[src/rtl/ts_packet_gen.sv]
// Packs a payload byte stream into 188-byte MPEG-2 TS packets, one byte per tx_en strobe.
// Define TS_NULL_FILL_EN to emit null packets whenever no payload is pending at a packet boundary.
module ts_packet_gen #(
  parameter logic [12:0] PID     = 13'h0100,
  parameter int          PKT_LEN = 188,
  parameter int          HDR_LEN = 4
) (
  input  logic       clk,
  input  logic       rst,
  input  logic       tx_en,
  input  logic [7:0] s_data,
  input  logic       s_valid,
  input  logic       s_pusi,
  output logic       s_ready,
  output logic [7:0] byte_out,
  output logic       byte_valid,
  output logic       sop,
  output logic       underrun
);

  localparam logic [1:0] IDLE     = 2'd0;
  localparam logic [1:0] HDR      = 2'd1;
  localparam logic [1:0] PAYLOAD  = 2'd2;
  localparam logic [7:0] LAST_IDX = 8'(PKT_LEN - 1);
  localparam logic [7:0] LAST_HDR = 8'(HDR_LEN - 1);

`ifdef TS_NULL_FILL_EN
  localparam logic [1:0] NULL_PKT = 2'd3;
  localparam bit         FILL_EN  = 1'b1;
`else
  localparam bit         FILL_EN  = 1'b0;
`endif

  logic [1:0] state;
  logic [7:0] idx;
  logic [3:0] cc;
  logic       pusi;
  logic       null_pkt;
  logic [7:0] hdr_byte;

  assign s_ready = tx_en && (state == PAYLOAD);

  // Header bytes 1..3; byte 0 (sync) is emitted directly from IDLE.
  always_comb begin
    hdr_byte = 8'h47;
    case (idx[1:0])
      2'd1:    hdr_byte = null_pkt ? 8'h1F : {1'b0, pusi, 1'b0, PID[12:8]};
      2'd2:    hdr_byte = null_pkt ? 8'hFF : PID[7:0];
      2'd3:    hdr_byte = null_pkt ? 8'h10 : {4'b0001, cc};
      default: hdr_byte = 8'h47;
    endcase
  end

`ifndef TS_NULL_FILL_EN
  assign null_pkt = 1'b0;
`endif

  always_ff @(posedge clk or negedge rst) begin
    if (!rst) begin
      state      <= IDLE;
      idx        <= 8'd0;
      cc         <= 4'd0;
      pusi       <= 1'b0;
`ifdef TS_NULL_FILL_EN
      null_pkt   <= 1'b0;
`endif
      byte_out   <= 8'h00;
      byte_valid <= 1'b0;
      sop        <= 1'b0;
      underrun   <= 1'b0;
    end else begin
      byte_valid <= 1'b0;
      if (tx_en) begin
        case (state)
          IDLE: begin
            if (s_valid || FILL_EN) begin
              pusi       <= s_pusi;
`ifdef TS_NULL_FILL_EN
              null_pkt   <= !s_valid;
`endif
              byte_out   <= 8'h47;
              byte_valid <= 1'b1;
              sop        <= 1'b1;
              underrun   <= 1'b0;
              idx        <= 8'd1;
              state      <= HDR;
            end
          end
          HDR: begin
            byte_out   <= hdr_byte;
            byte_valid <= 1'b1;
            sop        <= 1'b0;
            underrun   <= 1'b0;
            idx        <= idx + 8'd1;
            if (idx == LAST_HDR) begin
`ifdef TS_NULL_FILL_EN
              state <= null_pkt ? NULL_PKT : PAYLOAD;
`else
              state <= PAYLOAD;
`endif
            end
          end
          PAYLOAD: begin
            // Missing payload is stuffed with 0xFF so the packet length never changes.
            byte_out   <= s_valid ? s_data : 8'hFF;
            byte_valid <= 1'b1;
            sop        <= 1'b0;
            underrun   <= !s_valid;
            if (idx == LAST_IDX) begin
              idx   <= 8'd0;
              cc    <= cc + 4'd1;
              state <= IDLE;
            end else begin
              idx <= idx + 8'd1;
            end
          end
`ifdef TS_NULL_FILL_EN
          NULL_PKT: begin
            byte_out   <= 8'hFF;
            byte_valid <= 1'b1;
            sop        <= 1'b0;
            underrun   <= 1'b0;
            if (idx == LAST_IDX) begin
              idx   <= 8'd0;
              state <= IDLE;
            end else begin
              idx <= idx + 8'd1;
            end
          end
`endif
          default: state <= IDLE;
        endcase
      end
    end
  end

endmodule
[config.mk]
export PLATFORM = ihp-sg13g2
export DESIGN_NAME = ts_packet_gen
export DESIGN_NICKNAME = d
export VERILOG_FILES = /design/src/rtl/ts_packet_gen.sv
export SDC_FILE = /design/constraint.sdc
export NUM_CORES = 1
export LEC_CHECK = 0
export ABC_AREA = 1
export BUFFER_PORTS_ARGS = -buffer_cell sg13g2_buf_2
export CAP_MARGIN = 10
export CORE_AREA = 24 24 95 98
export DETAILED_ROUTE_END_ITERATION = 10
export DIE_AREA = 0 0 119 122
export PLACE_DENSITY_LB_ADDON = 0.3
export SETUP_SLACK_MARGIN = 0.1
export SLEW_MARGIN = 5
export SYNTH_ARGS = -nofsm -noshare
export SYNTH_HDL_FRONTEND = slang
export SYNTH_SLANG_ARGS = --single-unit
[constraint.sdc]
create_clock -name clk -period 2.8 [get_ports clk]
set_input_delay 0.56 -clock clk [delete_from_list [all_inputs] [get_ports clk]]
set_output_delay 0.56 -clock clk [all_outputs]
set_load 0.01 [all_outputs]
Word-level counts from Yosys, hierarchy flattened
Cells that the tools add are included.
{"block": "totals", "register_bits": 26, "output_inout_bits": 12, "elab_cells": 49}
{"block": "op_classes", "add_sub_neg": 2, "eq_ne": 10, "muxes": 18, "reduce_logical": 11}
{"operator": "8-bit one-hot mux with 3 select lines", "n": 2}
{"operator": "8-bit 2-to-1 mux", "n": 4}
{"operator": "7-bit one-hot mux with 3 select lines", "n": 1}
{"operator": "3-bit AND reduction", "n": 4}
{"operator": "8-bit by 1-bit adder with 8-bit output (second input constant)", "n": 1}
{"operator": "8-bit by 2-bit == test with 1-bit output (second input constant)", "n": 1}
{"operator": "8-bit == test (second input constant)", "n": 1}
{"operator": "2-bit == test (second input constant)", "n": 3}
{"operator": "2-bit 2-to-1 mux", "n": 3}
{"operator": "2-bit one-hot mux with 3 select lines", "n": 1}
{"operator": "4-bit by 1-bit adder with 4-bit output (second input constant)", "n": 1}
{"operator": "2-bit by 1-bit == test with 1-bit output (second input constant)", "n": 2}
{"operator": "1-bit 2-to-1 mux", "n": 4}
{"operator": "2-bit != test (second input constant)", "n": 2}
{"operator": "1-bit one-hot mux with 2 select lines", "n": 2}
{"operator": "4-bit AND reduction", "n": 1}
{"operator": "1-bit one-hot mux with 3 select lines", "n": 1}
{"operator": "3-bit nonzero test", "n": 1}
{"operator": "2-bit logical NOT", "n": 1}
{"operator": "2-bit by 1-bit != test with 1-bit output (second input constant)", "n": 1}
{"operator": "2-bit nonzero test", "n": 1}
{"operator": "2-bit OR reduction", "n": 1}
{"operator": "1-bit logical AND", "n": 1}
{"operator": "1-bit logical NOT", "n": 1}

Logic depth before layout (Yosys ltp)
Gate-level depths: netlist of run 1.
{"block": "depth", "ltp_word": 4, "ltp_mapped": 8, "mapped_depth_nobuf": 8}

Worst setup path after synthesis of run 1
OpenSTA, ideal clock, no wires.
{"block": "synth_timing", "path_type": "in2out", "from": "input port tx_en", "to": "output port s_ready", "arrival_time_ns": 0.745, "required_ns": 2.240, "slack_ns": 1.495, "path_stages": 2, "path_cell_list": "inv_1 > nor2_1"}
{"block": "synth_via", "elab_chain_cells": 1}
{"item": "start: declaration", "line_no": "10", "source": "input logic tx_en,"}
{"item": "1-bit logical AND", "line_no": "41", "source": "assign s_ready = tx_en && (state == PAYLOAD);"}
{"item": "end: declaration", "line_no": "14", "source": "output logic s_ready,"}
No other way between the ends.

Worst setup path after layout of run 1
Ends and elaborated chain as after synthesis.

==> results of run 1 <==
power breakdown:
| group | total, W | internal, W | switching [W] |
|---|---|---|---|
| clock | 0.000148 | 0.0000682 | 0.0000797 |
| sequential | 0.000742 | 0.000680 | 0.0000624 |
| combinational | 0.000357 | 0.000163 | 0.000194 |
| total | 0.00125 | 0.000911 | 0.000336 |
registers in the layout, indices dropped and copies added (netlist names):
register    flops
byte_out        8
idx             8
cc              4
state           2
byte_valid      1
pusi            1
sop             1
underrun        1
stage by stage:
step	hold WS, ps	cell area (sq um)	instances	total power [W]	setup WS, ps
after global routing	331.8	2763	192	0.001330	1292
after global placement	280.9	2680	185	0.001100	1344
after floorplan	266.1	2449	157	0.0009802	1495
final	302.9	2763	192	0.001248	1317
after detailed placement	289.5	2680	185	0.001108	1307
after CTS	306.5	2763	192	0.001257	1308
layer usage:
metal   global-route usage [%]  wire length [um]  vias up
Metal1                       -                 -      591
Metal2                   11.33              2399      481
Metal3                   7.182              1933        9
Metal4                       0                40        0
Metal5                       0                 0        -
path summary, 6_finish.rpt:
check / to / depth (start not counted)
worst max-delay path: s_ready / 4
max in group asynchronous: idx[2] / 3
worst min-delay path: byte_out[5] / 2
worst min register to register: byte_out[5] / 2
worst max register to register: byte_out[6] / 6
min in group asynchronous: underrun / 1
Yosys cell counts:
cell type  number  share of area, %
inv_4           2              0.89
a21oi_2         1              0.59
nand2_2         2              0.89
nor2b_2         1              0.52
buf_8           1              0.96
nand2b_1        2              0.74
a21oi_1         5               1.9
xor2_1          1              0.59
a22oi_1         4               1.8
inv_1          25               5.6
a21o_1          3               1.6
nand3_1         6               2.2
nor2_1         15               4.4
nor3_1          2              0.74
mux2_1          4               3.0
o21ai_1        13               4.8
nand4_1         2              0.89
nor2b_1         4               1.5
xnor2_1         3               1.8
nor3_2          2               1.3
dfrbpq_1       26                52
nand2_1        27               8.0
nor2_2          4               1.8
mux2_2          2               1.6
cells by family (layout without fill, tap and decap cells):
family	count (synthesis)	count (layout)	share of synthesized area, %
buffers and inverters	28	63	7.408
AO/OA/AOI/OAI	26	26	10.59
XOR/XNOR	4	4	2.371
flip-flops	26	26	52.00
multiplexers	6	6	4.593
AND/OR/NAND/NOR	67	67	23.04
layout make-up:
class	instances	area [sq um]
Clock inverter	2	10.89
Fill cell	274	2038
Sequential cell	26	1274
Inverter	27	157.9
Multi-Input combinational cell	103	994.3
Clock buffer	5	72.58
Timing Repair Buffer	29	254.0
placed cells by master (no fill, tap or decap):
cell,instances
nand2b_1,2
buf_1,5
inv_4,2
xor2_1,1
nand4_1,2
buf_4,5
nor2_2,4
nand3_1,6
dfrbpq_1,26
nor2b_2,1
a21oi_2,1
a22oi_1,4
nand2_2,2
nor2b_1,4
nand2_1,27
buf_2,24
mux2_2,2
mux2_1,4
xnor2_1,3
o21ai_1,13
nor3_1,2
nor3_2,2
inv_1,27
a21o_1,3
nor2_1,15
a21oi_1,5
worst max-delay path, delay by kind of cell:
kind / cells / cell delay [ps]
buffers and inverters: 3 / 220
AND/OR/NAND/NOR: 1 / 140
==> summary.md, run 1 <==
| Metric | Value |
|---|---|
| IO Port Bufs | `24` |
| Rows | `18` |
| Hold path startpoint | `byte_out[5]` |
| Layout cell share with drive strength beyond 1 | `22.40%` |
| Worst r2r src | `state[0]` |
| Tot GR Track Use | `4.491%` |
| Arrival @ worst endpoint | `920 ps` |
| Status | `finished, final reports clean` |
| Leakage power | `138.2 nW` |
| Pre-antenna DRT Iters | `4` |
| Slew Limit Fails | `0` |
| Hold/Removal Path Class | `flip-flop to flip-flop` |
| Slew of the pin with the lowest slew margin | `219.2 ps` |
| Diodes inserted | `0` |
| Total CTS buffers | `5` |
| Max-fanout violation count | `0` |
| Die width | `119 um` |
| Seq/Total Area, Yosys | `52.00%` |
| Largest net degree at the start of global routing | `9` |
| Maximum vdd drop | `0.004005 V` |
| Initial Util | `51.02%` |
| Synth-to-Final Area Change | `12.81%` |
| Core Util, Final | `57.56%` |
| Die area | `0.01452 sq mm` |
| CP max FO | `4` |
| Ys Warns | `1` |
| DRC Markers | `0` |
| DRT iter0 DRCs | `84` |
| CP most frequent cell | `buf_2` |
| Setup TNS | `0 ps` |
| Tap cells | `0` |
| CP max stage delay | `140 ps` |
| PwrDens | `451.5 mW/mm^2` |
| Critical Path RT | `2240 ps` |
| Setup CP Type | `input port to output pin` |
| Fmax | `0.6744 GHz` |
| Synth Instances | `157` |
| FF-to-FF setup slack | `1710 ps` |
| Vias per cell | `5.630` |
| Die H | `122 um` |
| Resize count post-CTS | `0` |
| First-pass GRT wire length | `7135 um` |
| Post-CTS setup buffers | `0` |
| Max-Cap Viols | `0` |
| Synthesized area per cell | `15.60 sq um` |
| Antenna-violating nets left | `0` |
| Critical Path Slowest Stage Cell | `nor2_1` |
| Vias in the first global route | `1123` |
| CTS tree | `built` |
| Worst Skew | `1.991 ps` |
| Clock Sinks | `26` |
| FF+latch count, synth | `26` |
| Final hold vios | `0` |
| Core Region | `0.004801 sq mm` |
| Via count | `1081` |
| Final setup violation count | `0` |
| Worst-skew pair later-pin latency | `200 ps` |
| CTS Buffer Depth | `2` |
| Critical Path Source Type | `input port` |
| Root Driver | `buf_4` |
| Grt ovf | `0` |
| Final min period | `1483 ps` |
| Clk slew on worst S/H paths | `50 ps` |
| Final GP Congestion | `0.5286` |
| Initial antenna violation count | `0` |
| Routed length per instance | `22.78 um` |
| HPWL after DPL | `3488 um` |
| Tcrit/Tclk final | `52.96%` |
| RSZ-0062 raised after global routing | `false` |
| Syn nets | `170` |
| Hold buffers post-CTS | `0` |
| Cell Area, Synth | `0.002449 sq mm` |
| Yosys cell types | `24` |
| Routed wire length | `4373 um` |
| H-tree depth | `2` |
| Final-stage net count | `205` |
| Slew margin rel. | `91.26%` |
| IO Count | `25` |
| CP cell instances | `buf_2 > inv_1 > nor2_1 > buf_2` |
| Crit. End Element | `output pin` |
| CP startpoint | `tx_en` |
Note: power is estimated with default switching activity, not from simulation.
==> run 2: changes to the inputs <==
Clock period 2.8 ns to 1.4 ns, I/O delays scaled along.
==> summary.md, run 2 (same netlist as run 1, synthesis figures left out) <==
| Metric | Value |
|---|---|
| Arrival @ worst endpoint | `1190 ps (+270 ps)` |
| Layout cell share with drive strength beyond 1 | `22.28% (-0.12 points)` |
| Diodes inserted | `0 (unchanged)` |
| Setup CP Type | `flip-flop to flip-flop` |
| IO Count | `25 (unchanged)` |
| Worst Skew | `6.050 ps (+4.060 ps)` |
| Synth-to-Final Area Change | `13.11%` |
| Slack of the critical path | `290.1 ps (-1027 ps)` |
| Final min period | `1110 ps` |
| Clk slew on worst S/H paths | `50 ps (about the same)` |
| CP cell instances | `nand2_2 > nor2_2 > nand4_1 > nand2_1 > nand3_1 > nand2b_1 > nor2_1` |
| Tot GR Track Use | `4.648% (+0.16 points)` |
| Die H | `122 um (unchanged)` |
| Final setup violation count | `0 (unchanged)` |
| Grt ovf | `0 (unchanged)` |
| Final hold vios | `0 (unchanged)` |
| Rows | `18 (unchanged)` |
| Critical Path Source Type | `flip-flop` |
| Slew margin rel. | `90.82% (-0.44 points)` |
| Final-stage net count | `206 (+0.49%)` |
| CP startpoint | `idx[0]` |
| Hold buffers post-CTS | `0 (unchanged)` |
| Core Region | `0.004801 sq mm (unchanged)` |
| CTS Buffer Depth | `2 (unchanged)` |
| Routed length per instance | `24.07 um (+5.7%)` |
| Die width | `119 um (unchanged)` |
| Slew Limit Fails | `0 (unchanged)` |
| DRC Markers | `0 (unchanged)` |
| Resize count post-CTS | `0 (unchanged)` |
| Fillers | `285 (+4.0%)` |
| Hold path startpoint | `s_valid` |
| Tcrit/Tclk final | `79.28%` |
| Post-CTS setup buffers | `0 (unchanged)` |
| Status | `finished, final reports clean` |
| Clock Sinks | `26 (unchanged)` |
| Largest net degree at the start of global routing | `9 (unchanged)` |
| Slew of the pin with the lowest slew margin | `230.2 ps (+10.95 ps)` |
| Vias per cell | `5.819 (+3.3%)` |
| Setup TNS | `0 ps (unchanged)` |
| Reg area | `0.001274 sq mm (unchanged)` |
| Initial antenna violation count | `0 (unchanged)` |
| Maximum vdd drop | `0.01063 V (+170%)` |
| Via count | `1123 (+3.9%)` |
| Max-Cap Viols | `0 (unchanged)` |
| Total CTS buffers | `5 (unchanged)` |
| Worst slack at placement | `245.1 ps (-1062 ps)` |
| Antenna-violating nets left | `0 (unchanged)` |
| Area taken by multi-input logic gates | `994.3 sq um (unchanged)` |
| Initial Util | `51.02% (unchanged)` |
| Worst r2r src | `idx[0]` |
| HPWL after DPL | `3693 um (+5.9%)` |
| IO Port Bufs | `24 (unchanged)` |
| Root Driver | `buf_4` |
| Routed wire length | `4645 um (+6.2%)` |
| CTS tree | `built` |
| Largest regs | `byte_out (8), idx (8), cc (4)` |
| Pre-antenna DRT Iters | `4 (unchanged)` |
| CP max FO | `5 (+1)` |
| First-pass GRT wire length | `7236 um (+1.4%)` |
| H-tree depth | `2 (unchanged)` |
| Final GP Congestion | `0.5234 (-0.98%)` |
| Fmax | `0.9010 GHz` |
| Max-fanout violation count | `0 (unchanged)` |
| Vias in the first global route | `1168 (+4.0%)` |
| Critical Path Slowest Stage Cell | `dfrbpq_1` |
| Die area | `0.01452 sq mm (unchanged)` |
| Most frequent cells in the layout | `inv_1 (27), nand2_1 (27), dfrbpq_1 (26)` |
| Hold/Removal Path Class | `input port to flip-flop` |
| Worst-skew pair later-pin latency | `200 ps (about the same)` |
| Crit. End Element | `flip-flop` |
| Leakage power | `137.5 nW (-0.49%)` |
| Critical Path RT | `1480 ps (-760 ps)` |
| Tap cells | `0 (unchanged)` |
| CP max stage delay | `240 ps (+100 ps)` |
| PwrDens | `908.4 mW/mm^2 (+100%)` |
| RSZ-0062 raised after global routing | `false` |
| DRT iter0 DRCs | `98 (+17%)` |
-- run 2: cell types whose count changed in the layout (fill, tap and decap cells not counted) --
| cell | delta |
|---|---|
| buf_1 | +1 |
-- run 2: area by class of cell --
cell class,count,area share [%]
Sequential cell,26,45.97
Multi-Input combinational cell,103,35.89
Inverter,27,5.697
Clock inverter,2,0.3929
Clock buffer,5,2.620
Timing Repair Buffer,30,9.430
-- run 2: final timing paths --
kind                       slack [ps]     endpoint  cells past startpoint
min                               260     underrun                      2
max in group asynchronous         790  byte_out[0]                      2
min reg2reg                       300  byte_out[5]                      2
max                               290       idx[3]                      7
min in group asynchronous         310        cc[2]                      1
max reg2reg                       290       idx[3]                      7
-- run 2: through the flow --
step	utilization, %	hold slack [ps]	cell area, sq um	power [W]	instances
global placement	55.97	288.1	2687	0.002209	186
CTS	57.71	261.1	2771	0.002534	193
floorplan	-	266.1	2449	0.001960	157
global route	57.71	257.2	2771	0.002661	193
finish	57.71	264.2	2771	0.002517	193
detailed placement	55.97	292.0	2687	0.002235	186
-- run 2: report_power, final --
group          switching [W]  internal (W)  total (W)
logic               0.000406      0.000329   0.000736
registers           0.000127       0.00136    0.00149
clock network       0.000158      0.000136   0.000294
-- run 2: routing by layer --
| layer | wire length, um | track usage (%) | vias up |
|---|---|---|---|
| Metal4 | 138 | 0.1676 | 0 |
| Metal2 | 2451 | 11.56 | 503 |
| Metal1 | - | - | 596 |
| Metal3 | 2055 | 7.429 | 24 |
| Metal5 | 0 | 0 | - |
-- run 2: worst max-delay path: cells and delay by family (launching register included) --
family	cells	cell delay, ps
simple gates	7	750
flops	1	240
==> run 3: changes to the inputs <==
Clock period 1.4 ns to 0.97 ns, I/O delays scaled along.
==> summary.md, run 3 (same netlist as run 1, synthesis figures left out) <==
| Metric | Value |
|---|---|
| CP cell instances | `nand2_2 > nor2_2 > nand4_1 > buf_2 > nor2_2 > buf_1 > o21ai_1` |
| CP most frequent cell | `nor2_2` |
| Reg-to-Reg End | `cc[2]` |
| Setup CP Type | `flip-flop to flip-flop` |
| Max-fanout violation count | `0 (unchanged)` |
| Routed length per instance | `24.03 um (-0.14%)` |
| Pre-antenna DRT Iters | `4 (unchanged)` |
| Leading cell type in the layout, fill and taps excluded | `buf_1` |
| Grt ovf | `0 (unchanged)` |
| Maximum vdd drop | `0.007477 V (-30%)` |
| Antenna-violating nets left | `0 (unchanged)` |
| First-pass GRT wire length | `7833 um (+8.3%)` |
| Slew Limit Fails | `0 (unchanged)` |
| Diodes inserted | `0 (unchanged)` |
| DP Cell Count | `203 (+9.1%)` |
| Violated checks | `negative setup slack` |
| DRT iter0 DRCs | `110 (+12%)` |
| Slack of the critical path | `-61.33 ps (-351.4 ps)` |
| Arrival @ worst endpoint | `1110 ps (-80 ps)` |
| FF-to-FF path depth | `7 (unchanged)` |
| Tcrit/Tclk final | `106.3% (+27 points)` |
| Layout cell share with drive strength beyond 1 | `37.29% (+15 points)` |
| Worst-skew pair later-pin latency | `200 ps (about the same)` |
| Initial Util | `51.02% (unchanged)` |
| Final hold vios | `0 (unchanged)` |
| Fmax | `0.9696 GHz (+7.6%)` |
| Die width | `119 um (unchanged)` |
| Tot GR Track Use | `5.013% (+0.36 points)` |
| Largest net degree at the start of global routing | `9 (unchanged)` |
| Die area | `0.01452 sq mm (unchanged)` |
| Crit path to | `cc[2]` |
| Vias per cell | `5.814 (about the same)` |
| PnR Total Power | `0.004170 W (+66%)` |
| Layout Cells excl Fill | `236 (+22%)` |
| IO Count | `25 (unchanged)` |
| Vias in the first global route | `1273 (+9.0%)` |
| Routed wire length | `5672 um (+22%)` |
| Critical Path Slowest Stage Cell | `dfrbpq_2` |
| Clock Sinks | `26 (unchanged)` |
| CTS tree | `built` |
| Worst r2r src | `idx[0]` |
| Clk slew on worst S/H paths | `50 ps (about the same)` |
| Final Cell Area | `0.003324 sq mm (+20%)` |
| Most frequent cells in the layout | `buf_1 (36), buf_2 (31), dfrbpq_1 (22)` |
| Max-Cap Viols | `0 (unchanged)` |
| Status | `finished, violations left` |
| Hold/Removal Path Class | `input port to flip-flop` |
| CTS Buffer Depth | `2 (unchanged)` |
| Core Region | `0.004801 sq mm (unchanged)` |
| Rows | `18 (unchanged)` |
| Slew of the pin with the lowest slew margin | `193.4 ps (-36.77 ps)` |
| Critical Path Source Type | `flip-flop` |
| CP max FO | `5 (unchanged)` |
| Final setup violation count | `6 (+6)` |
| Initial antenna violation count | `0 (unchanged)` |
| Root Driver | `buf_4` |
| Via count | `1372 (+22%)` |
| Synth-to-Final Area Change | `35.70%` |
| PwrDens | `1254 mW/mm^2 (+38%)` |
| Leakage power | `121.4 nW (-12%)` |
| Setup TNS | `-184.7 ps (-184.7 ps)` |
| Final Hold Slack | `168.9 ps (-95.25 ps)` |
| HPWL after DPL | `3704 um (+0.30%)` |
| FF-to-FF setup slack | `-60 ps (-350 ps)` |
| Largest regs | `byte_out (8), idx (8), cc (4)` |
| Post-DP Area | `0.002830 sq mm (+5.3%)` |
| H-tree depth | `2 (unchanged)` |
| Final min period | `1031 ps (-78.57 ps)` |
| Final GP Congestion | `0.5299 (+1.2%)` |
| Crit. End Element | `flip-flop` |
| Critical Path RT | `1050 ps (-430 ps)` |
| Worst Skew | `5.731 ps (-0.3190 ps)` |
| RSZ-0062 raised after global routing | `true` |
| Slew margin rel. | `92.29% (+1.5 points)` |
| CP max stage delay | `200 ps (-40 ps)` |
| Die H | `122 um (unchanged)` |
| DRC Markers | `0 (unchanged)` |
| Final-stage net count | `249 (+21%)` |
| Total CTS buffers | `5 (unchanged)` |
| IO Port Bufs | `24 (unchanged)` |
| Tap cells | `0 (unchanged)` |
| CP startpoint | `idx[0]` |
| WHS Path Cells | `2 (unchanged)` |
-- run 3: changes by cell type in the layout (fill, tap and decap cells not counted), sizes merged --
cell	previous run	this run
buf	35	78
-- run 3: layout make-up --
cell class	count	area, sq um
Sequential cell	26	1281
Timing Repair Buffer	73	696.7
Inverter	27	179.6
Clock inverter	2	10.89
Clock buffer	5	72.58
Fill cell	205	1477
Multi-Input combinational cell	103	1083
-- run 3: timing repair --
item                       CTS  global route
setup endpoints to repair   24            23
resized for setup           20            24
pin swaps                   14            17
setup buffers               13            13
hold buffers                 0             0
-- run 3: worst min path at each step --
stage	from	end	slack [ps]
after CTS	s_valid	underrun	160
final	s_valid	underrun	170
after global placement	cc[1]	cc[1]	280
after detailed placement	cc[1]	cc[1]	280
after floorplan	cc[1]	cc[1]	270
after global routing	s_pusi	pusi	170
-- run 3: critical path, delay by kind of cell, from the launching register on --
family                 cells  cell delay, ps
and+or+nand+nor            4             430
buffers and inverters      2             230
AOI/OAI and AO/OA          1              60
DFF                        1             200
-- run 3: where the power goes --
| part | switching, W | internal [W] |
|---|---|---|
| sequential | 0.000157 | 0.00198 |
| combinational | 0.000807 | 0.000799 |
| clock | 0.000234 | 0.000197 |
-- run 3: routing by layer --
layer   wire (um)  global-route usage (%)  share of wire [%]
Metal2       2925                   13.00                 52
Metal3       2376                   7.751                 42
Metal4        370                       0                6.5
Metal5          0                       0                  0
-- run 3: stage by stage --
step / utilization (%) / setup slack [ps]
final: 69.24 / -61.33
after global routing: 69.24 / -105.9
after CTS: 64.25 / 10.59
after detailed placement: 58.96 / -25.51
after global placement: 58.96 / 9.338
after floorplan: - / 74.78
